The PDK used here is IHP SG13G2 with a modified .lib file: the timing, capacitance and power values were changed, while the .lef, .gds and wire RC files are unchanged. All results below are for the modified .lib, and differ from what the original PDK gives.

## config.mk

```make
export PLATFORM = ihp-sg13g2
export DESIGN_NAME = crack_core
export DESIGN_NICKNAME = d
export VERILOG_FILES = /design/src/rtl/crack_core.sv
export SDC_FILE = /design/constraint.sdc
export NUM_CORES = 1
export LEC_CHECK = 0
export BUFFER_PORTS_ARGS = -buffer_cell sg13g2_buf_2
export CAP_MARGIN = 20
export CORE_MARGIN = 35
export CORE_UTILIZATION = 30
export DETAILED_ROUTE_END_ITERATION = 10
export HOLD_SLACK_MARGIN = 0.15
export LIB_FILES = /design/modified/sg13g2_stdcell_typ_1p20V_25C.lib
export SYNTH_ARGS = -nofsm -noshare
export SYNTH_HDL_FRONTEND = slang
export SYNTH_SLANG_ARGS = --single-unit
```

## constraint.sdc

```tcl
create_clock -name clk -period 4.6 [get_ports clk]
set_input_delay 1.38 -clock clk [delete_from_list [all_inputs] [get_ports clk]]
set_output_delay 1.38 -clock clk [all_outputs]
set_load 0.005 [all_outputs]
```

## src/rtl/crack_core.sv

```systemverilog
// ARC4 brute-force key search over one key subrange, S-box held in an external 256x8 RAM.
// Optional build macro CRACK_ABORT_EN adds the stop input for aborting a running search.
module crack_core #(
    parameter logic [23:0] KEY_START  = 24'h000000,
    parameter logic [23:0] KEY_STRIDE = 24'd1,
    parameter logic [23:0] KEY_END    = 24'hFFFFFF
) (
    input  logic        clk,
    input  logic        rst_n,
    input  logic        en,
    output logic        rdy,
    output logic [23:0] key,
    output logic        key_valid,
    output logic [7:0]  ct_addr,
    input  logic [7:0]  ct_rddata,
    output logic [7:0]  s_addr,
    output logic [7:0]  s_wrdata,
    output logic        s_wren,
    input  logic [7:0]  s_rddata
`ifdef CRACK_ABORT_EN
    ,
    input  logic        stop
`endif
);

    // states: IDLE wait en | LEN/LEN_WT fetch L | INIT S[i]=i | RD_I..WR_J one swap (KSA or PRGA) | PAD/CHK pad+test | NEXT step key
    localparam logic [3:0] IDLE   = 4'd0;
    localparam logic [3:0] LEN    = 4'd1;
    localparam logic [3:0] LEN_WT = 4'd2;
    localparam logic [3:0] INIT   = 4'd3;
    localparam logic [3:0] RD_I   = 4'd4;
    localparam logic [3:0] RD_J   = 4'd5;
    localparam logic [3:0] WT_J   = 4'd6;
    localparam logic [3:0] GET_J  = 4'd7;
    localparam logic [3:0] WR_I   = 4'd8;
    localparam logic [3:0] WR_J   = 4'd9;
    localparam logic [3:0] PAD    = 4'd10;
    localparam logic [3:0] CHK    = 4'd11;
    localparam logic [3:0] NEXT   = 4'd12;

    logic [3:0]  state;
    logic [7:0]  i, j, si, sj, k, len;
    logic [1:0]  km;
    logic        prga;
    logic [7:0]  kb, jn, p;
    logic [24:0] next_key;

    always_comb begin
        kb = key[7:0];
        if (km == 2'd0)
            kb = key[23:16];
        else if (km == 2'd1)
            kb = key[15:8];
        jn       = j + s_rddata + (prga ? 8'd0 : kb);
        p        = s_rddata ^ ct_rddata;
        next_key = {1'b0, key} + {1'b0, KEY_STRIDE};
    end

    always_ff @(posedge clk) begin
        if (!rst_n) begin
            state     <= IDLE;
            rdy       <= 1'b1;
            key_valid <= 1'b0;
            key       <= 24'd0;
            ct_addr   <= 8'd0;
            s_addr    <= 8'd0;
            s_wrdata  <= 8'd0;
            s_wren    <= 1'b0;
            i         <= 8'd0;
            j         <= 8'd0;
            si        <= 8'd0;
            sj        <= 8'd0;
            k         <= 8'd0;
            len       <= 8'd0;
            km        <= 2'd0;
            prga      <= 1'b0;
        end
`ifdef CRACK_ABORT_EN
        else if (stop && state != IDLE) begin
            state     <= IDLE;
            rdy       <= 1'b1;
            key_valid <= 1'b0;
            s_wren    <= 1'b0;
        end
`endif
        else begin
            case (state)
                IDLE: if (en) begin
                    rdy       <= 1'b0;
                    key_valid <= 1'b0;
                    key       <= KEY_START;
                    ct_addr   <= 8'd0;
                    state     <= LEN;
                end
                LEN: state <= LEN_WT;
                LEN_WT: begin
                    len      <= ct_rddata;
                    i        <= 8'd0;
                    s_addr   <= 8'd0;
                    s_wrdata <= 8'd0;
                    s_wren   <= 1'b1;
                    state    <= INIT;
                end
                INIT: if (i == 8'hFF) begin
                    s_wren <= 1'b0;
                    i      <= 8'd0;
                    j      <= 8'd0;
                    km     <= 2'd0;
                    prga   <= 1'b0;
                    s_addr <= 8'd0;
                    state  <= RD_I;
                end else begin
                    i        <= i + 8'd1;
                    s_addr   <= i + 8'd1;
                    s_wrdata <= i + 8'd1;
                end
                RD_I: state <= RD_J;
                RD_J: begin
                    si     <= s_rddata;
                    j      <= jn;
                    s_addr <= jn;
                    state  <= WT_J;
                end
                WT_J: state <= GET_J;
                GET_J: begin
                    sj       <= s_rddata;
                    s_addr   <= i;
                    s_wrdata <= s_rddata;
                    s_wren   <= 1'b1;
                    state    <= WR_I;
                end
                WR_I: begin
                    s_addr   <= j;
                    s_wrdata <= si;
                    state    <= WR_J;
                end
                WR_J: begin
                    s_wren <= 1'b0;
                    if (!prga) begin
                        km <= (km == 2'd2) ? 2'd0 : km + 2'd1;
                        if (i == 8'hFF) begin
                            if (len == 8'd0) begin
                                rdy       <= 1'b1;
                                key_valid <= 1'b1;
                                state     <= IDLE;
                            end else begin
                                prga   <= 1'b1;
                                i      <= 8'd1;
                                j      <= 8'd0;
                                k      <= 8'd1;
                                s_addr <= 8'd1;
                                state  <= RD_I;
                            end
                        end else begin
                            i      <= i + 8'd1;
                            s_addr <= i + 8'd1;
                            state  <= RD_I;
                        end
                    end else begin
                        // after the swap S[i]+S[j] is still si+sj
                        s_addr  <= si + sj;
                        ct_addr <= k;
                        state   <= PAD;
                    end
                end
                PAD: state <= CHK;
                CHK: if (p < 8'h20 || p > 8'h7E) begin
                    state <= NEXT;
                end else if (k == len) begin
                    rdy       <= 1'b1;
                    key_valid <= 1'b1;
                    state     <= IDLE;
                end else begin
                    k      <= k + 8'd1;
                    i      <= i + 8'd1;
                    s_addr <= i + 8'd1;
                    state  <= RD_I;
                end
                NEXT: if (next_key > {1'b0, KEY_END}) begin
                    rdy       <= 1'b1;
                    key_valid <= 1'b0;
                    state     <= IDLE;
                end else begin
                    key      <= next_key[23:0];
                    i        <= 8'd0;
                    s_addr   <= 8'd0;
                    s_wrdata <= 8'd0;
                    s_wren   <= 1'b1;
                    ct_addr  <= 8'd0;
                    state    <= INIT;
                end
                default: state <= IDLE;
            endcase
        end
    end

endmodule

```

## ihp-sg13g2_excerpts/config.mk

```make
# From ihp-sg13g2/config.mk (excerpt)
# The design's config.mk overrides what is set with ?=.
export DONT_USE_CELLS += \
sg13g2_lgcp_1 \
sg13g2_sighold \
sg13g2_slgcp_1 \
sg13g2_dfrbp_2
export IO_PLACER_V ?= Metal2
export IO_PLACER_H ?= Metal3
export CORE_MARGIN ?= 17.5
export PLACE_DENSITY ?= 0.65
export MIN_ROUTING_LAYER    ?= Metal2
export MAX_ROUTING_LAYER    ?= Metal5
```

## ihp-sg13g2_excerpts/tech.lef

```lef
# From ihp-sg13g2/lef/sg13g2_tech.lef (excerpt)
LAYER Metal1
  TYPE ROUTING ;
  DIRECTION HORIZONTAL ;
  PITCH 0.42 ;
  WIDTH 0.16 ;
END Metal1
LAYER Metal2
  TYPE ROUTING ;
  DIRECTION VERTICAL ;
  PITCH 0.48 ;
  WIDTH 0.20 ;
END Metal2
LAYER Metal3
  TYPE ROUTING ;
  DIRECTION HORIZONTAL ;
  PITCH 0.42 ;
  WIDTH 0.20 ;
END Metal3
LAYER Metal4
  TYPE ROUTING ;
  DIRECTION VERTICAL ;
  PITCH 0.48 ;
  WIDTH 0.20 ;
END Metal4
LAYER Metal5
  TYPE ROUTING ;
  DIRECTION HORIZONTAL ;
  PITCH 0.42 ;
  WIDTH 0.20 ;
END Metal5
# From ihp-sg13g2/lef/sg13g2_stdcell.lef (excerpt)
SITE CoreSite
  CLASS CORE ;
  SIZE 0.48 BY 3.78 ;
END CoreSite
```

## ihp-sg13g2_excerpts/setRC.tcl

```tcl
# From ihp-sg13g2/setRC.tcl (excerpt)
# kohm/um and pF/um, for estimates until the routed wires are extracted.
set_layer_rc -layer Metal2 -resistance 2.53519E-03 -capacitance 1.69121E-04
set_layer_rc -layer Metal3 -resistance 1.54329E-03 -capacitance 1.82832E-04
set_layer_rc -layer Metal4 -resistance 6.31424E-04 -capacitance 1.66454E-04
set_layer_rc -layer Metal5 -resistance 6.84051E-04 -capacitance 8.57431E-05
set_wire_rc -signal -resistance 2.07259E-03 -capacitance 1.73072E-04
set_wire_rc -clock -resistance 2.48603E-03 -capacitance 1.44812E-04
```

## ihp-sg13g2_excerpts/modified/cells.lib

```liberty
/* modified .lib (not the original values) */
/* An excerpt, not the whole library; the values are the modified ones that the flow read. It holds,
   for a selection of cell families, the type with the most total area after synthesis of the first
   run. It also covers part of the worst setup path after layout of the first run. Delay tables are
   given for some arcs of that path, cut to the rows and columns near its slews and loads. Further
   tables are examples, with their first few index points only. Everything else is left out. */
/* /design/modified/sg13g2_stdcell_typ_1p20V_25C.lib (modified) */
library (sg13g2_stdcell_typ_1p20V_25C) {
  delay_model : table_lookup;
  capacitive_load_unit (1,pf);
  leakage_power_unit : "1pW";
  time_unit : "1ns";
  voltage_unit : "1V";
  nom_voltage : 1.2;
  power_lut_template (POWER_7x7ds1) {
    variable_1 : input_transition_time;
    variable_2 : total_output_net_capacitance;
  }
  lu_table_template (TIMING_DELAY_7x7ds1) {
    variable_1 : input_net_transition;
    variable_2 : total_output_net_capacitance;
  }
  power_lut_template (passive_POWER_7x1ds1) {
    variable_1 : input_transition_time;
  }
  cell (sg13g2_a21oi_1) {
    area : 9.072;
    cell_leakage_power : 64.1071;
    pin (Y) {
      direction : "output";
      function : "!((A1*A2)+B1)";
      max_capacitance : 0.3;
      timing () {
        related_pin : "A1";
        timing_sense : negative_unate;
        timing_type : combinational;
        cell_fall (TIMING_DELAY_7x7ds1) {
          index_1 ("0.3294, 0.6408");
          index_2 ("0.001, 0.0234");
          values ( \
            "0.111004, 0.269034", \
            "0.145908, 0.355468" \
          );
        }
      }
      internal_power () {
        related_pin : "B1";
        rise_power (POWER_7x7ds1) {
          index_1 ("0.0186, 0.0966, 0.174");
          index_2 ("0.001, 0.0234");
          values ( \
            "0.00145515, 0.00174549", \
            "0.00141658, 0.00158401", \
            "0.00151651, 0.00153434" \
          );
        }
      }
    }
    pin (A1) {
      direction : "input";
      capacitance : 0.00397837;
      rise_capacitance : 0.00394141;
      fall_capacitance : 0.00401533;
    }
    pin (A2) {
      direction : "input";
      capacitance : 0.00402533;
      rise_capacitance : 0.00408648;
      fall_capacitance : 0.00396417;
    }
    pin (B1) {
      direction : "input";
      capacitance : 0.00379934;
      rise_capacitance : 0.00389242;
      fall_capacitance : 0.00370628;
    }
  }
  cell (sg13g2_and2_1) {
    area : 9.072;
    cell_leakage_power : 85.3182;
    pin (X) {
      direction : "output";
      function : "(A*B)";
      max_capacitance : 0.3;
      timing () {
        related_pin : "A";
        timing_sense : positive_unate;
        timing_type : combinational;
        cell_fall (TIMING_DELAY_7x7ds1) {
          index_1 ("0.0966, 0.174");
          index_2 ("0.001, 0.0234, 0.039");
          values ( \
            "0.125913, 0.206149, 0.25524", \
            "0.155194, 0.237674, 0.287055" \
          );
        }
      }
    }
    pin (A) {
      direction : "input";
      capacitance : 0.00287309;
      rise_capacitance : 0.00287514;
      fall_capacitance : 0.00287104;
    }
    pin (B) {
      direction : "input";
      capacitance : 0.00286582;
      rise_capacitance : 0.00292613;
      fall_capacitance : 0.0028055;
    }
  }
  cell (sg13g2_and4_1) {
    area : 14.5152;
    pin (X) {
      direction : "output";
      function : "(A*B*C*D)";
      max_capacitance : 0.3;
      timing () {
        related_pin : "C";
        timing_sense : positive_unate;
        timing_type : combinational;
        cell_fall (TIMING_DELAY_7x7ds1) {
          index_1 ("0.174, 0.3294, 0.6408");
          index_2 ("0.001, 0.0234");
          values ( \
            "0.193805, 0.279132", \
            "0.248521, 0.338152", \
            "0.324232, 0.424599" \
          );
        }
      }
    }
    pin (A) {
      direction : "input";
      capacitance : 0.00267784;
      rise_capacitance : 0.00266273;
      fall_capacitance : 0.00269295;
    }
    pin (B) {
      direction : "input";
      capacitance : 0.00282024;
      rise_capacitance : 0.00285919;
      fall_capacitance : 0.00278128;
    }
    pin (C) {
      direction : "input";
      capacitance : 0.00281504;
      rise_capacitance : 0.00286452;
      fall_capacitance : 0.00276557;
    }
    pin (D) {
      direction : "input";
      capacitance : 0.00282404;
      rise_capacitance : 0.00288418;
      fall_capacitance : 0.00276389;
    }
  }
  cell (sg13g2_buf_1) {
    area : 7.2576;
    cell_leakage_power : 55.1585;
    pin (X) {
      direction : "output";
      function : "A";
      max_capacitance : 0.3;
    }
    pin (A) {
      direction : "input";
      capacitance : 0.00264817;
      rise_capacitance : 0.00268249;
      fall_capacitance : 0.00261384;
    }
  }
  cell (sg13g2_buf_2) {
    area : 9.072;
    pin (X) {
      direction : "output";
      function : "A";
      max_capacitance : 0.6;
      timing () {
        related_pin : "A";
        timing_sense : positive_unate;
        timing_type : combinational;
        cell_fall (TIMING_DELAY_7x7ds1) {
          index_1 ("0.0186, 0.0966, 0.174");
          index_2 ("0.001, 0.0468, 0.078, 0.1296");
          values ( \
            "0.108054, 0.216945, 0.27914, 0.380877", \
            "0.172272, 0.283464, 0.345808, 0.447484", \
            "0.214492, 0.329055, 0.391671, 0.493329" \
          );
        }
      }
    }
    pin (A) {
      direction : "input";
      capacitance : 0.00306453;
      rise_capacitance : 0.00311571;
      fall_capacitance : 0.00301336;
    }
  }
  cell (sg13g2_dfrbpq_1) {
    area : 48.9888;
    cell_leakage_power : 342.046;
    pin (Q) {
      direction : "output";
      function : "IQ";
      max_capacitance : 0.3;
      timing () {
        related_pin : "CLK";
        timing_sense : non_unate;
        timing_type : rising_edge;
        cell_rise (TIMING_DELAY_7x7ds1) {
          index_1 ("0.0186, 0.0966");
          index_2 ("0.001, 0.0234");
          values ( \
            "0.257915, 0.365567", \
            "0.319907, 0.428508" \
          );
        }
      }
    }
    pin (CLK) {
      direction : "input";
      capacitance : 0.00271429;
      rise_capacitance : 0.00290996;
      fall_capacitance : 0.002486;
      internal_power () {
        rise_power (passive_POWER_7x1ds1) {
          index_1 ("0.0186, 0.0966");
          values ( \
            "0.00618621, 0.00596988" \
          );
        }
      }
    }
    pin (D) {
      direction : "input";
      capacitance : 0.00139123;
      rise_capacitance : 0.00138134;
      fall_capacitance : 0.00140113;
    }
    pin (RESET_B) {
      direction : "input";
      capacitance : 0.00498493;
      rise_capacitance : 0.00499466;
      fall_capacitance : 0.00497681;
    }
    ff (IQ,IQN) {
      clear : "RESET_B'";
      clocked_on : "CLK";
      next_state : "D";
    }
  }
  cell (sg13g2_inv_1) {
    area : 5.4432;
    cell_leakage_power : 32.1316;
    pin (Y) {
      direction : "output";
      function : "!(A)";
      max_capacitance : 0.3;
      timing () {
        related_pin : "A";
        timing_sense : negative_unate;
        timing_type : combinational;
        cell_rise (TIMING_DELAY_7x7ds1) {
          index_1 ("0.0186, 0.0966");
          index_2 ("0.001, 0.0234");
          values ( \
            "0.0390729, 0.161304", \
            "0.0756835, 0.24202" \
          );
        }
      }
    }
    pin (A) {
      direction : "input";
      capacitance : 0.00312552;
      rise_capacitance : 0.00318193;
      fall_capacitance : 0.00306912;
    }
  }
  cell (sg13g2_mux2_1) {
    area : 18.144;
    cell_leakage_power : 224.168;
    pin (X) {
      direction : "output";
      function : "(!S*A0)+(S*A1)";
      max_capacitance : 0.3;
      timing () {
        related_pin : "A0";
        timing_sense : positive_unate;
        timing_type : combinational;
        cell_rise (TIMING_DELAY_7x7ds1) {
          index_1 ("0.0186, 0.0966, 0.174");
          index_2 ("0.001, 0.0234");
          values ( \
            "0.0847611, 0.160528", \
            "0.122863, 0.198986", \
            "0.14879, 0.225872" \
          );
        }
      }
    }
    pin (A0) {
      direction : "input";
      capacitance : 0.00422644;
      rise_capacitance : 0.00429098;
      fall_capacitance : 0.00416188;
    }
    pin (A1) {
      direction : "input";
      capacitance : 0.00438461;
      rise_capacitance : 0.00444889;
      fall_capacitance : 0.00432033;
    }
    pin (S) {
      direction : "input";
      capacitance : 0.00767647;
      rise_capacitance : 0.00774682;
      fall_capacitance : 0.00760613;
    }
  }
  cell (sg13g2_nand2_1) {
    area : 7.2576;
    cell_leakage_power : 71.4961;
    pin (Y) {
      direction : "output";
      function : "!(A*B)";
      max_capacitance : 0.3;
    }
    pin (A) {
      direction : "input";
      capacitance : 0.00300137;
      rise_capacitance : 0.00304475;
      fall_capacitance : 0.00295799;
    }
    pin (B) {
      direction : "input";
      capacitance : 0.00309724;
      rise_capacitance : 0.00321987;
      fall_capacitance : 0.00297461;
    }
  }
  cell (sg13g2_nand4_1) {
    area : 10.8864;
    pin (Y) {
      direction : "output";
      function : "!(A*B*C*D)";
      max_capacitance : 0.3;
      timing () {
        related_pin : "D";
        timing_sense : negative_unate;
        timing_type : combinational;
        cell_fall (TIMING_DELAY_7x7ds1) {
          index_1 ("0.0186, 0.0966, 0.174");
          index_2 ("0.0234, 0.039");
          values ( \
            "0.318286, 0.467796", \
            "0.353782, 0.503732", \
            "0.382392, 0.532998" \
          );
        }
      }
    }
    pin (A) {
      direction : "input";
      capacitance : 0.00298587;
      rise_capacitance : 0.00301857;
      fall_capacitance : 0.00295316;
    }
    pin (B) {
      direction : "input";
      capacitance : 0.00313075;
      rise_capacitance : 0.00323126;
      fall_capacitance : 0.00303024;
    }
    pin (C) {
      direction : "input";
      capacitance : 0.00315023;
      rise_capacitance : 0.00326396;
      fall_capacitance : 0.00303651;
    }
    pin (D) {
      direction : "input";
      capacitance : 0.00311931;
      rise_capacitance : 0.00324612;
      fall_capacitance : 0.00299252;
    }
  }
  cell (sg13g2_nor2_1) {
    area : 7.2576;
    cell_leakage_power : 49.7541;
    pin (Y) {
      direction : "output";
      function : "!(A+B)";
      max_capacitance : 0.3;
    }
    pin (A) {
      direction : "input";
      capacitance : 0.00425695;
      rise_capacitance : 0.00421705;
      fall_capacitance : 0.00429685;
    }
    pin (B) {
      direction : "input";
      capacitance : 0.00408668;
      rise_capacitance : 0.00418988;
      fall_capacitance : 0.00398348;
    }
  }
  cell (sg13g2_nor4_1) {
    area : 10.8864;
    pin (Y) {
      direction : "output";
      function : "!(A+B+C+D)";
      max_capacitance : 0.3;
      timing () {
        related_pin : "A";
        timing_sense : negative_unate;
        timing_type : combinational;
        cell_rise (TIMING_DELAY_7x7ds1) {
          index_1 ("0.0186, 0.0966, 0.174");
          index_2 ("0.001, 0.0234");
          values ( \
            "0.140203, 0.462948", \
            "0.170805, 0.494494", \
            "0.191195, 0.517858" \
          );
        }
      }
    }
    pin (A) {
      direction : "input";
      capacitance : 0.00418145;
      rise_capacitance : 0.00413336;
      fall_capacitance : 0.00422953;
    }
    pin (B) {
      direction : "input";
      capacitance : 0.0042042;
      rise_capacitance : 0.00419142;
      fall_capacitance : 0.00421697;
    }
    pin (C) {
      direction : "input";
      capacitance : 0.00416126;
      rise_capacitance : 0.00418064;
      fall_capacitance : 0.00414187;
    }
    pin (D) {
      direction : "input";
      capacitance : 0.00396563;
      rise_capacitance : 0.00409424;
      fall_capacitance : 0.00383702;
    }
  }
  cell (sg13g2_o21ai_1) {
    area : 9.072;
    cell_leakage_power : 101.312;
    pin (Y) {
      direction : "output";
      function : "!((A1+A2)*B1)";
      max_capacitance : 0.3;
      timing () {
        related_pin : "A2";
        timing_sense : negative_unate;
        timing_type : combinational;
        cell_rise (TIMING_DELAY_7x7ds1) {
          index_1 ("0.0186, 0.0966, 0.174, 0.3294, 0.6408");
          index_2 ("0.001, 0.0234, 0.039");
          values ( \
            "0.0947438, 0.35051, 0.524452", \
            "0.142394, 0.408227, 0.58274", \
            "0.175838, 0.464608, 0.63983", \
            "0.224088, 0.569417, 0.754965", \
            "0.2953, 0.736755, 0.956453" \
          );
        }
      }
      internal_power () {
        related_pin : "B1";
        rise_power (POWER_7x7ds1) {
          index_1 ("0.0186, 0.0966, 0.174");
          index_2 ("0.001, 0.0234");
          values ( \
            "0.00155353, 0.00202463", \
            "0.00141284, 0.00180812", \
            "0.00154886, 0.00167542" \
          );
        }
      }
    }
    pin (A1) {
      direction : "input";
      capacitance : 0.00502361;
      rise_capacitance : 0.00516163;
      fall_capacitance : 0.00488559;
    }
    pin (A2) {
      direction : "input";
      capacitance : 0.00497749;
      rise_capacitance : 0.00525603;
      fall_capacitance : 0.00469895;
    }
    pin (B1) {
      direction : "input";
      capacitance : 0.00478235;
      rise_capacitance : 0.00491643;
      fall_capacitance : 0.00464826;
    }
  }
  cell (sg13g2_or2_1) {
    area : 9.072;
    cell_leakage_power : 80.4265;
    pin (X) {
      direction : "output";
      function : "(A+B)";
      max_capacitance : 0.3;
      timing () {
        related_pin : "A";
        timing_sense : positive_unate;
        timing_type : combinational;
        cell_rise (TIMING_DELAY_7x7ds1) {
          index_1 ("0.0186, 0.0966, 0.174");
          index_2 ("0.001, 0.0234");
          values ( \
            "0.0907504, 0.196969", \
            "0.150584, 0.257645", \
            "0.18917, 0.297631" \
          );
        }
      }
    }
    pin (A) {
      direction : "input";
      capacitance : 0.00246875;
      rise_capacitance : 0.0024593;
      fall_capacitance : 0.00247819;
    }
    pin (B) {
      direction : "input";
      capacitance : 0.00229712;
      rise_capacitance : 0.00234896;
      fall_capacitance : 0.00224527;
    }
  }
  cell (sg13g2_tiehi) {
    area : 7.2576;
    cell_leakage_power : 41.8076;
    pin (L_HI) {
      direction : "output";
      function : "1";
    }
  }
  cell (sg13g2_xnor2_1) {
    area : 14.5152;
    cell_leakage_power : 134.389;
    pin (Y) {
      direction : "output";
      function : "!(A^B)";
      max_capacitance : 0.3;
      timing () {
        related_pin : "A";
        timing_sense : non_unate;
        timing_type : combinational;
        cell_rise (TIMING_DELAY_7x7ds1) {
          index_1 ("0.0186, 0.0966, 0.174");
          index_2 ("0.001, 0.0234");
          values ( \
            "0.0707149, 0.24234", \
            "0.106519, 0.284158", \
            "0.128761, 0.320277" \
          );
        }
      }
    }
    pin (A) {
      direction : "input";
      capacitance : 0.00590288;
      rise_capacitance : 0.00593773;
      fall_capacitance : 0.00586803;
    }
    pin (B) {
      direction : "input";
      capacitance : 0.00534273;
      rise_capacitance : 0.00536509;
      fall_capacitance : 0.00532036;
    }
  }
}
```

(results with the modified .lib)
-- Yosys cells after proc, flatten, opt, wreduce, memory -nomap -nowiden
Cells that the tools add are included.
- register bits: 106
- input port bits: 19
- logic and storage cells: 146
- add/sub/neg operators: 7
- magnitude comparators: 3
- eq/ne operators: 31
- mux-type cells: 61
- bitwise operators: 1
- reduce and logical (&&, ||, !) cells: 27
- operator list (operator ; count):
    8-bit 2-to-1 mux ; 22
    8-bit case mux with 5 select lines ; 2
    8-bit case mux with 8 select lines ; 1
    4-bit case mux with 13 select lines ; 1
    24-bit 2-to-1 mux ; 2
    24-bit case mux with 2 select lines ; 1
    8-bit case mux with 3 select lines ; 2
    2-bit != test, second input constant ; 13
    24-bit by 1-bit adder with 25-bit output, second input constant ; 1
    25-bit by 24-bit greater-than comparator with 1-bit output, second input constant ; 1
    8-bit adder ; 3
    4-bit == test, second input constant ; 5
    4-bit 2-to-1 mux ; 5
    8-bit by 1-bit adder with 8-bit output, second input constant ; 2
    4-bit by 3-bit == test with 1-bit output, second input constant ; 4
    8-bit case mux with 2 select lines ; 1
    1-bit 2-to-1 mux ; 13
    1-bit case mux with 4 select lines ; 3
    3-bit AND reduction ; 4
    6-bit AND reduction ; 2
    5-bit AND reduction ; 2
    5-bit nonzero test ; 2
    4-bit by 2-bit == test with 1-bit output, second input constant ; 2
    8-bit == test ; 1
    26 further kinds ; 35

-- Depth between registers and ports, before layout
Gate-level depths: netlist of the first run.
- depth after elaboration: 6
- mapped depth: 14
- depth with buffers taken out: 9

-- Worst setup path before layout of the first run
OpenSTA, ideal clock, no wires.
- path type: input -> register
- from: input port s_rddata[0]
- to: register s_addr[7]
- arrival time: 3.672 ns
- setup slack: 0.690 ns
- stages on the path: 13
- cells stage by stage: buf_4 and2_1 o21ai_1 nand4_1 buf_4 o21ai_1 and4_1 buf_8 a221oi_1 buf_1 and4_1 or4_1 o21ai_1
- cells in the longest elaborated chain, start to end: 5
- RTL lines (what ; RTL line ; source):
    start: declaration ; 19 ; input logic [7:0] s_rddata
    parallel branches: the longest is 5 deep, another holds 8-bit adder ; -- ;
    end signal: assignment ; 156 ; s_addr <= i + 8'd1;
    end signal: assignment ; 161 ; s_addr <= si + sj;
    end signal: assignment ; 176 ; s_addr <= i + 8'd1;
    end: declaration ; 16 ; output logic [7:0] s_addr,
Several ways; the timed one is not identified.
A chain may end at the register's enable or synchronous reset.

-- Final worst setup path of the first run
- from: input port s_rddata[0]
- to: register s_addr[6]
Same word-level chain as after synthesis.

-- Cells and area after synthesis of the first run, for the excerpt's cell types
- instances and area (library cell ; count ; area of all instances (sq um)):
    dfrbpq_1 ; 106 ; 5192.8
    a21oi_1 ; 86 ; 780.2
    o21ai_1 ; 80 ; 725.8
    nor2_1 ; 90 ; 653.2
    nand2_1 ; 83 ; 602.4
    mux2_1 ; 25 ; 453.6
    and2_1 ; 45 ; 408.2
    xnor2_1 ; 28 ; 406.4
    buf_1 ; 52 ; 377.4
    inv_1 ; 31 ; 168.7
    buf_2 ; 14 ; 127.0
    or2_1 ; 13 ; 117.9
    nand4_1 ; 10 ; 108.9
    nor4_1 ; 10 ; 108.9
    and4_1 ; 5 ; 72.6
    tiehi ; 1 ; 7.3
    other types (19) ; 279 ; 3155.3
    total ; 958 ; 13466.6

-- Slew, load and delay along the final worst setup path of the first run
Extracted parasitics: loads include the wires, and delays are computed at the effective capacitance, not at the whole load.
- path type: input -> register
- input arrival: 1.3800 ns
- arc by arc (library cell ; pins ; transitions ; wire delay to the input (ns) ; input transition (ns) ; fanout ; load capacitance (pF) ; arc delay (ns) ; output arrival (ns)):
    buf_2 ; A -> X ; fall -> fall ; 0.0004 ; 0.0008 ; 8 ; 0.0536 ; 0.2141 ; 1.5945
    and2_1 ; A -> X ; fall -> fall ; 0.0010 ; 0.1604 ; 1 ; 0.0060 ; 0.1683 ; 1.7638
    o21ai_1 ; A2 -> Y ; fall -> rise ; 0.0000 ; 0.0481 ; 1 ; 0.0047 ; 0.1560 ; 1.9198
    nand4_1 ; D -> Y ; rise -> fall ; 0.0000 ; 0.1407 ; 5 ; 0.0260 ; 0.3950 ; 2.3148
    o21ai_1 ; A2 -> Y ; fall -> rise ; 0.0003 ; 0.3754 ; 1 ; 0.0036 ; 0.2771 ; 2.5922
    and4_1 ; C -> X ; rise -> rise ; 0.0000 ; 0.2050 ; 8 ; 0.0517 ; 0.5023 ; 3.0946
    o21ai_1 ; B1 -> Y ; rise -> fall ; 0.0008 ; 0.3125 ; 6 ; 0.0254 ; 0.4134 ; 3.5088
    and4_1 ; C -> X ; fall -> fall ; 0.0002 ; 0.3282 ; 1 ; 0.0061 ; 0.2686 ; 3.7776
    nor4_1 ; A -> Y ; fall -> rise ; 0.0000 ; 0.0553 ; 2 ; 0.0139 ; 0.3408 ; 4.1184
    a21oi_1 ; A1 -> Y ; rise -> fall ; 0.0002 ; 0.3422 ; 1 ; 0.0033 ; 0.1289 ; 4.2475
- arrival time: 4.2475 ns
- required time: 5.0228 ns
- setup slack: 0.7752 ns

(results with the modified .lib)
==> results list, run 1 <==
* Run status: finished, violations left
- The final reports fail on fanout limit.
* Launch point of the critical path: s_rddata[0]
* Detailed router's first-iteration violation count: ~400
- After detailed routing, the number of remaining DRC violations is 0.
- From left edge to right edge, the die measures about 280 um.
* Instance area at placement: between 10000 and 15000 um2
* Top library cells by usage in the layout, fill and taps aside: dfrbpq_1 (106), tiehi (106), nor2_1 (90)
* Depth of the most critical reg-to-reg path: 10
* Number of violations of the max-capacitance limit: 0
- Avg Vias per Cell: around 6.2
* Highest net fanout along the worst path: 8
- The worst register-to-register path ends at s_addr[6]$_SDFFE_PN0P_.
* Cell types occupying the most area after synthesis: dfrbpq_1 (39%), a21oi_1 (5.8%), o21ai_1 (5.4%), nor2_1 (4.9%), nand2_1 (4.5%)
* Maximum resistive drop on vdd: 2.75 mV
- In the final layout, flip-flops and latches occupy 5190 um2.
- Largest net degree at the start of global routing: 17
- Measured against its own limit, the worst slew margin works out to between 60% and 70%.
* Destination of the critical timing path: s_addr[6]$_SDFFE_PN0P_
* Summed area of non-filler cells in the final layout: approximately 15000 um2
* Kind of critical path: in2reg
- For this design the total switching power over the nets is 501 uW.
- The count of final hold-check violations was 0.
* Fraction of layout cells with a size suffix above 1: under 10%
- Routed len/inst: between 20 and 30 um
- The design draws 1.80 mW.
- Clock network power share: ~44%
* Fmax: ~260 MHz
* Area of the multi-input gates: around 7300 um2
* DR pass1 iterations: 5
* Starting density of the core: a little under a third
- In this run, CTS created clock tree buffers numbering 17.
- TritonCTS built the clock tree.
- Flops & latches, synth: roughly 110
* Number of library cell types mapped by synthesis: 35
- Area growth syn-to-layout: 13.8%
- The max-fanout violation count came to 1.
- Clock skew on the completed layout was measured at roughly 0.0071 ns.
- After the last flow step, the layout net total stands at ~1100.
- Worst-Skew Late Latency: 0.63 ns
* Total number of tap cells: 0
* Buffers added on ports: 69
- Critical path required time: 5.02 ns
- Wires add up to approximately 32000 um.
- The detail route stage leaves a number of antenna-violating nets equal to 0.
* Clock slew seen by the registers of the worst setup and hold paths: 0.07 ns
- In this run the biggest area consumer among cell types represents between 30% and 40% of the synthesized area.
- All-Layer GR Usage: 5.27%
- The number of max-slew violations in the final report came to 0.
- The clock drives 106 sinks.
- The worst setup path is captured at a flop.
* Total global routing overflow: 0
- Total negative slack for setup checks: 0 ns
- Worst setup margin: ~0.78 ns
- Proportion of power drawn by combinational gates: between 10% and 20%
* Leakage component of the power: 1310 nW
- Ports: 70
* Launching element type of the critical path: input port
* Routability congestion estimate: slightly above 0.5
- After synthesis the cells add up to 13500 um2.
* Power share of the sequential group: roughly two fifths
* Via count of the first global-routing pass: roughly 7000
- Data arrival at the endpoint of the critical path: between 4 and 5 ns
- Clk Tree Root Cell: buf_8
* CTS H-tree depth: 4
- Post-CTS setup buffer count: 0
- Synthesis handed over a netlist of approximately 960 instances.
- Period Utilization, post-route: 83.1%
* Sw Ratio: 27.9%
* N_diodes: 0
- The final route contains 7003 vias.
- The layout has between 2000 and 3000 filler cells.
- After floorplanning, the core was divided into 55 placement rows.
* Wire length of the first global-routing pass: ~49000 um
- In this run, post-CTS repair resized a total of 0 instances.
* Cell internal power dissipation: approximately 1.3 mW
- Cell accounting for the most synthesized area: dfrbpq_1
* Placeable core region: roughly 44000 um2
- Initial antenna violation count: 0
* Die ar.: around 80000 um2
- Cell area power density: 117 nW/um2
* Hold buffer count at cts: 0
* Slew of the pin with the lowest slew margin: about 0.83 ns
- Setup slack on the worst reg-to-reg path comes out at 0.86 ns.
- Part of the Yosys area used for sequential elements: a little under 40%
- Post-Route Hold Slack: between 0.4 and 0.5 ns
- # setup viols final: 0
- In this run the critical register-to-register path is launched from km[0]$_SDFFE_PN0P_.
- Setup repair after global routing left no endpoint under its margin.
- For this run, the number of Yosys warnings is 1.
* Avg Cell Area, Syn: roughly 14 um2
- Measured along the y axis, the die boundary spans approximately 280 um.
- Classification of the worst-slack hold path: reg2reg
* Worst setup slack before clock tree synthesis: between 0.15 and 0.2 ns
- Post-DP HPWL: between 20000 and 30000 um
- The worst path in the final design needs a cycle of 3.82 ns, including I/O delays and setup.
- The clock passes through at most 2 buffers.
-- layer usage --
metal,GRT usage [%],vias up,routed length (um),part of all wire (%)
Metal4,0,0,757,2.3
Metal3,9.16,144,15300,47
Metal1,-,3625,-,-
Metal2,12.2,3234,16300,50
Metal5,0,-,0,0
-- cell families (layout without fill, tap and decap cells) --
kind of cell           Yosys count  in the layout  synth area share (%)
AND/OR/NAND/NOR                415            415                  27.1
AO/OA/AOI/OAI                  240            240                  17.7
buffers and inverters          117            188                  7.33
flip-flops                     106            106                  38.6
XOR/XNOR                        54             54                  5.82
multiplexers                    25             25                  3.37
other                            1            106                0.0539
-- stage by stage --
stage / util, % / cells
final: 34.8 / 1134
after detailed placement: 33.0 / 1111
after global placement: 33.0 / 1111
after CTS: 34.8 / 1134
after global routing: 34.8 / 1134
after floorplan: - / 1063
-- cell usage after synthesis, drive strengths merged --
cell type	n
a21oi	86
inv	34
and2	45
nand3	38
nor4	11
xnor2	28
nand4	10
buf	83
or4	3
nor2b	24
nor3	34
and3	12
a221oi	14
a21o	14
nand2b	34
dfrbpq	106
tiehi	1
or3	3
or2	13
mux2	25
nand2	83
o21ai	80
nand3b	8
xor2	26
nor2	92
and4	5
a22oi	46
-- sequential cells by signal (all words and copies together) (netlist names) --
name / flops
j: 8
len: 8
k: 8
s_addr: 8
i: 8
state: 4
km: 2
s_wrdata: 8
s_wren: 1
sj: 8
si: 8
key_valid: 1
ct_addr: 8
prga: 1
key: 24
rdy: 1
-- cell type report --
type,instances,share of cell area [%]
Sequential cell,106,33.9
Timing Repair Buffer,131,7.09
Tie cell,106,5.02
Multi-Input combinational cell,734,47.5
Clock buffer,23,5.25
Inverter,34,1.24
-- worst min path at each step --
| stage | start | endpoint | cells after the start |
|---|---|---|---|
| 5_1_grt | s_wrdata[5]$_SDFFE_PN0P_ | s_wrdata[5]$_SDFFE_PN0P_ | 2 |
| 3_5_place_dp | ct_addr[7]$_SDFFE_PN0P_ | ct_addr[7]$_SDFFE_PN0P_ | 2 |
| 4_1_cts | ct_addr[7]$_SDFFE_PN0P_ | ct_addr[7]$_SDFFE_PN0P_ | 2 |
| 3_3_place_gp | ct_addr[3]$_SDFFE_PN0P_ | ct_addr[3]$_SDFFE_PN0P_ | 2 |
| 2_1_floorplan | ct_addr[7]$_SDFFE_PN0P_ | ct_addr[7]$_SDFFE_PN0P_ | 2 |
| 6_report | ct_addr[7]$_SDFFE_PN0P_ | ct_addr[7]$_SDFFE_PN0P_ | 2 |
-- power groups by stage --
stage	sequential [mW]	combinational (mW)	clock (mW)
global placement	0.748	0.258	0
detailed placement	0.749	0.260	0
floorplan	0.741	0.190	0
global route	0.736	0.293	0.849
finish	0.734	0.264	0.797
CTS	0.734	0.262	0.811
-- critical path: stages --
cell and delay, ns:
buf_2 0.21, and2_1 0.17, o21ai_1 0.16, nand4_1 0.39
o21ai_1 0.28, and4_1 0.50, o21ai_1 0.41, and4_1 0.27
nor4_1 0.34, a21oi_1 0.13
No activity file was read; power rests on OpenSTA's default activity.
==> run 2, diff against run 1 <==
clock period = 3.14 ns   (was 4.6 ns; I/O delays follow)
(results with the modified .lib)
==> results list, run 2 (synthesis results as in run 1) <==
- The flow ran to the end, but the final reports show violations.
* Violations in the final reports: fanout limit
- The post-placement setup slack came to -0.407 ns (-0.597 ns).
* TritonCTS clock tree: done
* Routed vias: 7317 (+4.5%)
* Highest net fanout along the worst path: 6 (-2)
* Number of max-fanout violations in the final report: 1 (unchanged)
- Maximum resistive drop on vdd: 3.09 mV (+12%)
- The via count of the first global-routing pass is 7225 (+3.7%).
* Post-layout minimum cycle time: 3.00 ns
* CTS sink cnt: 106 (unchanged)
- Number of violations of the max-capacitance limit: 0 (unchanged)
- The setup TNS came to 0 ns (unchanged).
- Total number of tap cells: 0 (unchanged)
- The horizontal die dimension was 282 um (unchanged).
* Worst clock skew: 0.00693 ns (-0.000193 ns)
* Routability congestion estimate: 0.505 (-1.3%)
- Fraction of layout cells with a size suffix above 1: 11.3% (+2.1 points)
* Placeable core region: 44000 um2 (unchanged)
- The min-delay analysis places its worst path in the category reg2reg.
- Data arrival at the endpoint of the critical path: 3.39 ns (-0.86 ns)
- Top library cells by usage in the layout, fill and taps aside: tiehi (106), dfrbpq_1 (104), buf_1 (100)
- Leakage component of the power: 1280 nW (-2.1%)
- The relative slew slack came to 66.1% (-0.84 points).
- The flip-flop count of the largest register after layout was 24 (unchanged).
- The starting density of the core is 30.6% (unchanged).
* Post-route antenna net violation count: 0 (unchanged)
* CTS H-tree depth: 4 (unchanged)
* Total global routing overflow: 0 (unchanged)
- Top reg by flops: key
- All-Layer GR Usage: 5.39% (+0.12 points)
- The total length of routed wires was 32900 um (+1.7%).
- The global-route wire length before repair came to 50200 um (+2.5%).
- The worst setup path is launched from a flop.
- Detailed router's first-iteration violation count: 388 (-1.8%)
- Largest net degree at the start of global routing: 17 (unchanged)
- The number of inserted diodes was 0 (unchanged).
* Kind of critical path: reg2reg
- The number of detailed-routing iterations run before antenna repair came to 5 (unchanged).
- The clock edge transition at the registers on the reported setup and hold paths was 0.07 ns (about the same).
- Initial antenna violation count: 0 (unchanged)
- Period Utilization, post-route: between 90% and 100%
- # setup viols final: 0 (unchanged)
- Die ar.: 79500 um2 (unchanged)
* Net total in the final layout: 1214 (+5.7%)
- The clock buffer count from CTS came to 17 (unchanged).
- The total I/O pin count came to 70 (unchanged).
- Power, Total: 2.65 mW (+47%)
* Fill cells: 2933 (-0.27%)
- Area growth syn-to-layout: 18.6%
- Unrepaired setup endpoints after global routing: yes
- The number of core rows came to 55 (unchanged).
- The number of max-slew violations in the final report is 0 (unchanged).
- Hold buffer count at cts: 0 (unchanged)
- The placed instance count came to 1175 (+5.8%).
- The number of buffers inserted by port buffering is 69 (unchanged).
* Kind of end point of the critical path: flop
- The clock latency of the later-clocked register in the worst-skew pair was 0.63 ns (about the same).
- Avg Vias per Cell: 6.10 (-1.2%)
- Fmax: around 330 MHz
- The die height is 282 um (unchanged).
- The slew at the pin with the worst max-slew slack is 0.850 ns (+0.0210 ns).
- DRC Markers: 0 (unchanged)
- Final hold violations: 0 (unchanged)
- Clock Tree Buf Depth: 2 (unchanged)
- The worst setup slack after layout is 0.141 ns (-0.634 ns).
- Critical path required time: 3.54 ns (-1.48 ns)
- Routed len/inst: 27.4 um (-3.8%)
- The cell sitting at the root of the clock tree is a buf_8.
* Cell area power density: 166 nW/um2 (+41%)
* Non-filler cells in the finished layout: 1199 (+5.7%)
- The placed wire-length estimate after detailed placement was 27000 um (+3.9%).
- Most common library cell in the layout ignoring fill and taps: tiehi
run 2: cell count changes in the layout (fill, tap and decap cells not counted), moves of 2 or more:
cell / previous run / this run
dfrbpq_2: 0 / 2
buf_2: 77 / 95
buf_1: 59 / 100
buf_8: 1 / 5
dfrbpq_1: 106 / 104
run 2: final cells by class:
| class | instances | area (um2) | area share (%) |
|---|---|---|---|
| timing repair buffer | 196 | 1700 | 10.7 |
| sequential | 106 | 5200 | 32.5 |
| multi-input combinational | 734 | 7300 | 45.8 |
| clock buffer | 23 | 804 | 5.03 |
| inverter | 34 | 191 | 1.19 |
| tie | 106 | 769 | 4.82 |
run 2: what timing repair did:
action / in CTS / in global routing
setup endpoints to repair: 6 / 17
pin swaps: 2 / 2
gates resized for setup: 1 / 7
setup buffers: 0 / 1
run 2: path summary, 6_finish.rpt:
path                            start                        to  slack (ns)  cells after the start
max                km[0]$_SDFFE_PN0P_    s_addr[7]$_SDFFE_PN0P_        0.14                     10
min reg2reg  s_wrdata[4]$_SDFFE_PN0P_  s_wrdata[4]$_SDFFE_PN0P_        0.49                      2
max reg2reg        km[0]$_SDFFE_PN0P_    s_addr[7]$_SDFFE_PN0P_        0.14                     10
min          s_wrdata[4]$_SDFFE_PN0P_  s_wrdata[4]$_SDFFE_PN0P_        0.49                      2
run 2: layer usage:
metal | track usage [%] | wire length [um]
Metal2 | 13.3 | 17200
Metal3 | 8.48 | 14300
Metal4 | 0.317 | 1460
Metal5 | 0 | 24
run 2: critical path, stage by stage (launching register included):
cell	delay (ns)
dfrbpq_2	0.44
buf_2	0.33
mux2_1	0.24
o21ai_1	0.42
nor2_1	0.15
xnor2_1	0.22
nor2_1	0.19
o21ai_1	0.19
mux2_1	0.16
or4_1	0.34
o21ai_1	0.09
run 2: power by group:
part / internal, mW / switching [mW] / total, mW
registers: 1.05 / 0.0326 / 1.08
clock network: 0.724 / 0.429 / 1.15
logic: 0.148 / 0.265 / 0.413
total: 1.92 / 0.726 / 2.65
run 2: metrics by stage:
stage | area (um2) | hold WS, ns | util [%]
finish | 16000 | 0.487 | 36.3
global route | 16000 | 0.515 | 36.3
CTS | 15900 | 0.495 | 36.2
detailed placement | 15100 | 0.460 | 34.4
global placement | 15100 | 0.457 | 34.4
floorplan | 14300 | 0.448 | -
==> run 3, diff against run 2 <==
ABC_AREA = 1   (was unset)
(results with the modified .lib)
==> results list, run 3 <==
- The buffer depth of the longest clock path was 2 (unchanged).
* Global Route Metal3 Usage: 8.86% (+0.37 points)
- The clock edge transition at the registers on the reported setup and hold paths is 0.07 ns (about the same).
* Avg Vias per Cell: 5.51 (-9.7%)
- The final setup skew came to 0.0196 ns (+0.0126 ns).
* Post-DP HPWL: 23900 um (-11%)
* Area growth syn-to-layout: 25.4%
- Worst Hold Endpoint: s_wren$_SDFFE_PN0P_
- Total global routing overflow: 0 (unchanged)
- Wire length of the first global-routing pass: 44800 um (-11%)
- The slew at the pin with the worst max-slew slack came to 0.520 ns (-0.329 ns).
- R2r setup slk: -0.02 ns (-0.16 ns)
- Number of library cell types mapped by synthesis: 35 (unchanged)
- The number of storage elements in the synthesis netlist was 106 (unchanged).
- Capture point of the worst reg-to-reg path: key[18]$_SDFFE_PN0P_
* Net total in the final layout: 1225 (+0.91%)
- DR pass1 iterations: 5 (unchanged)
- The starting density of the core came to 30.5% (-0.058 points).
- The wire length on Metal2 is 15000 um (-12%).
* Most common library cells after synthesis: nand2_1 (174), a21oi_1 (132), inv_1 (107), dfrbpq_1 (106), nor2_1 (75)
- Routed wire length: 29500 um (-10%)
- The worst hold margin is 0.479 ns (-0.00797 ns).
- The total of fill cells in the finished design came to 2648 (-9.7%).
- Cells after DPL: 1160 (-1.3%)
- The flip-flop count of the largest register after layout is 24 (unchanged).
* Sum of Metal4 wire segment lengths after detailed routing: 814 um (-44%)
- The utilization of the core after routing is 38.3% (+2.0 points).
- # setup viols final: 1 (+1)
* Number of rows created at floorplan: 53 (-3.6%)
* Detailed router's first-iteration violation count: 281 (-28%)
* Avg Cell Area, Syn: 13.5 um2 (-3.8%)
- Critical path required time: 3.56 ns (+0.02 ns)
- Fraction of synthesized cell area taken by the top area cell type: 41.8% (+3.2 points)
- Global Route Metal2 Usage: 12.6% (-0.69 points)
* Maximum resistive drop on vdd: 14.6 mV (+370%)
- The period utilization came to 101% (+5.1 points).
* Placeable core region: 40700 um2 (-7.6%)
- The instance count along the most critical hold path was 2 (unchanged).
- DRC Markers: 0 (unchanged)
- Via count of the first global-routing pass: 6588 (-8.8%)
- Post-layout minimum cycle time: 3.16 ns (+0.162 ns)
- The weighted congestion reported at the end of routability-driven placement was 0.516 (+2.2%).
- The largest net degree at the start of global routing was 17 (unchanged).
* Classification of the worst-slack hold path: reg2reg
- The die height came to 274 um (-3.0%).
* Summed area of non-filler cells in the final layout: 15600 um2 (-2.4%)
- Routed vias: 6668 (-8.9%)
- The number of buffers inserted by port buffering was 69 (unchanged).
- N_diodes: 0 (unchanged)
- Cell accounting for the most synthesized area: dfrbpq_1
* Kind of critical path: reg2reg
* Depth of the most critical reg-to-reg path: 16 (+6)
- The flow ran to the end, but the final reports show violations.
- Die ar.: 74800 um2 (-5.9%)
- Fmax: 316 MHz (-5.1%)
* Unrepaired setup endpoints after global routing: yes
* Most common library cell in the layout ignoring fill and taps: nand2_1
* Worst relative slew slack: 79.2% (+13 points)
- The routed length on Metal3 came to 13700 um (-4.0%).
* Number of violations of the max-capacitance limit: 0 (unchanged)
- Cell area power density: 180 nW/um2 (+8.8%)
- The max-fanout violation count was 1 (unchanged).
* CTS sink cnt: 106 (unchanged)
- The post-detailed-placement cell area was 14300 um2 (-5.8%).
- The power consumption was 2.81 mW (+6.1%).
* Non-filler cells in the finished layout: 1210 (+0.92%)
* Top FF cell, synth: dfrbpq_1
- The all-layer global routing usage came to 5.27% (-0.12 points).
- The fraction of layout instances using a drive strength above 1 is 19.5% (+8.2 points).
- Worst-Skew Late Latency: 0.64 ns (about the same)
* Final Max Slew Viols: 0 (unchanged)
* TritonCTS clock tree: done
* Top-count cell post-synth: nand2_1
- Data arrival at the endpoint of the critical path: 3.58 ns (+0.19 ns)
- Launching element type of the critical path: flop
- Kind of end point of the critical path: flop
- The number of H-tree levels came to 4 (unchanged).
* Violations in the final reports: fanout limit, setup timing
* Initial antenna violation count: 0 (unchanged)
- Horizontal extent of the die: 274 um (-3.0%)
- The clock buffer count from CTS came to 17 (unchanged).
* Routed len/inst: 24.4 um (-11%)
- Highest net fanout along the worst path: 3 (-3)
- The leakage dissipation is 1150 nW (-10%).
* Top library cells by usage in the layout, fill and taps aside: nand2_1 (143), buf_1 (112), a21oi_1 (108)
* Ports: 70 (unchanged)
- Start point of the worst min-delay path: s_wren$_SDFFE_PN0P_
* Gate count after technology mapping: 919 (-4.1%)
* Total number of tap cells: 0 (unchanged)
- Mapped cell area: 12400 um2 (-7.7%)
- Post-route antenna net violation count: 0 (unchanged)
* Worst setup margin: -0.0209 ns (-0.162 ns)
* Clk Tree Root Cell: buf_8
- The total of warnings raised by yosys was 1 (unchanged).
- The count of final hold-check violations came to 0 (unchanged).
* Worst setup slack before clock tree synthesis: -0.204 ns (+0.202 ns)
- Top reg by flops: key
- The portion of the post-synthesis area used by sequential elements came to 41.8% (+3.2 points).
- GRT Max-Usage Layer: Metal2
* Global routing usage on Metal4: 0.0174% (-0.30 points)
- Beginning of the worst register-to-register path: key[0]$_SDFFE_PN0P_
* Cell types occupying the most area after synthesis: dfrbpq_1 (42%), nand2_1 (10%), a21oi_1 (9.6%), inv_1 (4.7%), nor2_1 (4.4%)
- Total negative slack for setup checks: -0.0209 ns (-0.0209 ns)
## run 3: cell types whose count changed in the layout (fill, tap and decap cells not counted), moves of 35 or more
cell     change
inv_1       +72
nand2_1     +60
nand2_2     +56
and2_1      -43
o21ai_1     -37
a21oi_2     +35
## run 3: timing repair
action                     in CTS  in global routing
pin swaps                       2                 25
hold buffers                    0                  0
setup buffers                  20                  9
gates resized for setup         4                 71
gates cloned                    0                  0
setup endpoints to repair      28                 75
## run 3: power by group
| group | switching (mW) | internal (mW) |
|---|---|---|
| logic | 0.370 | 0.186 |
| clock network | 0.423 | 0.726 |
| registers | 0.0380 | 1.06 |
| total | 0.831 | 1.98 |
## run 3: how the worst max path moves through the flow
stage | from | endpoint | slack, ns | depth (start not counted)
floorplan | s_rddata[3] | s_addr[6]$_SDFFE_PN0P_ | 0.11 | 17
global placement | s_rddata[0] | s_addr[0]$_SDFFE_PN0P_ | -0.15 | 11
detailed placement | s_rddata[2] | s_addr[5]$_SDFFE_PN0P_ | -0.20 | 11
CTS | key[1]$_SDFFE_PN0P_ | key[2]$_SDFFE_PN0P_ | -0.007 | 15
global route | key[0]$_SDFFE_PN0P_ | key[10]$_SDFFE_PN0P_ | -0.29 | 19
finish | key[0]$_SDFFE_PN0P_ | key[18]$_SDFFE_PN0P_ | -0.02 | 16
## run 3: critical path, cell delays in order (launching register included)
cell      delay [ns]
dfrbpq_1        0.33
nand3_1         0.18
nor2_2          0.13
nand4_1         0.26
nor2_2          0.14
nand4_1         0.14
buf_4           0.22
buf_1           0.20
nor2_1          0.15
nand3_1         0.20
nand2b_2        0.22
nor2_2          0.11
nand2_2         0.12
buf_2           0.20
a21oi_1         0.09
o21ai_1         0.16
a21oi_2         0.10
## run 3: area by class of cell
class | count | area, um2 | share of cell area, %
Clock buffer | 23 | 804 | 5.16
Tie cell | 106 | 769 | 4.94
Multi-Input combinational cell | 655 | 6310 | 40.5
Inverter | 113 | 666 | 4.27
Sequential cell | 106 | 5200 | 33.4
Timing Repair Buffer | 207 | 1830 | 11.8
## run 3: cells by family (layout without fill, tap and decap cells)
group                  after synthesis  count (layout)  synth area share, %
flip-flops                         106             106                 41.8
other                                1             106               0.0584
AO/OA/AOI/OAI                      219             219                 17.5
XOR/XNOR                            44              44                 5.14
buffers and inverters              157             343                 9.52
AND/OR/NAND/NOR                    392             392                 26.0
## run 3: routing by layer
metal | part of all wire [%] | vias to the layer above
Metal1 | - | 3563
Metal2 | 51 | 2972
Metal3 | 46 | 133
Metal4 | 2.8 | 0
Metal5 | 0 | -
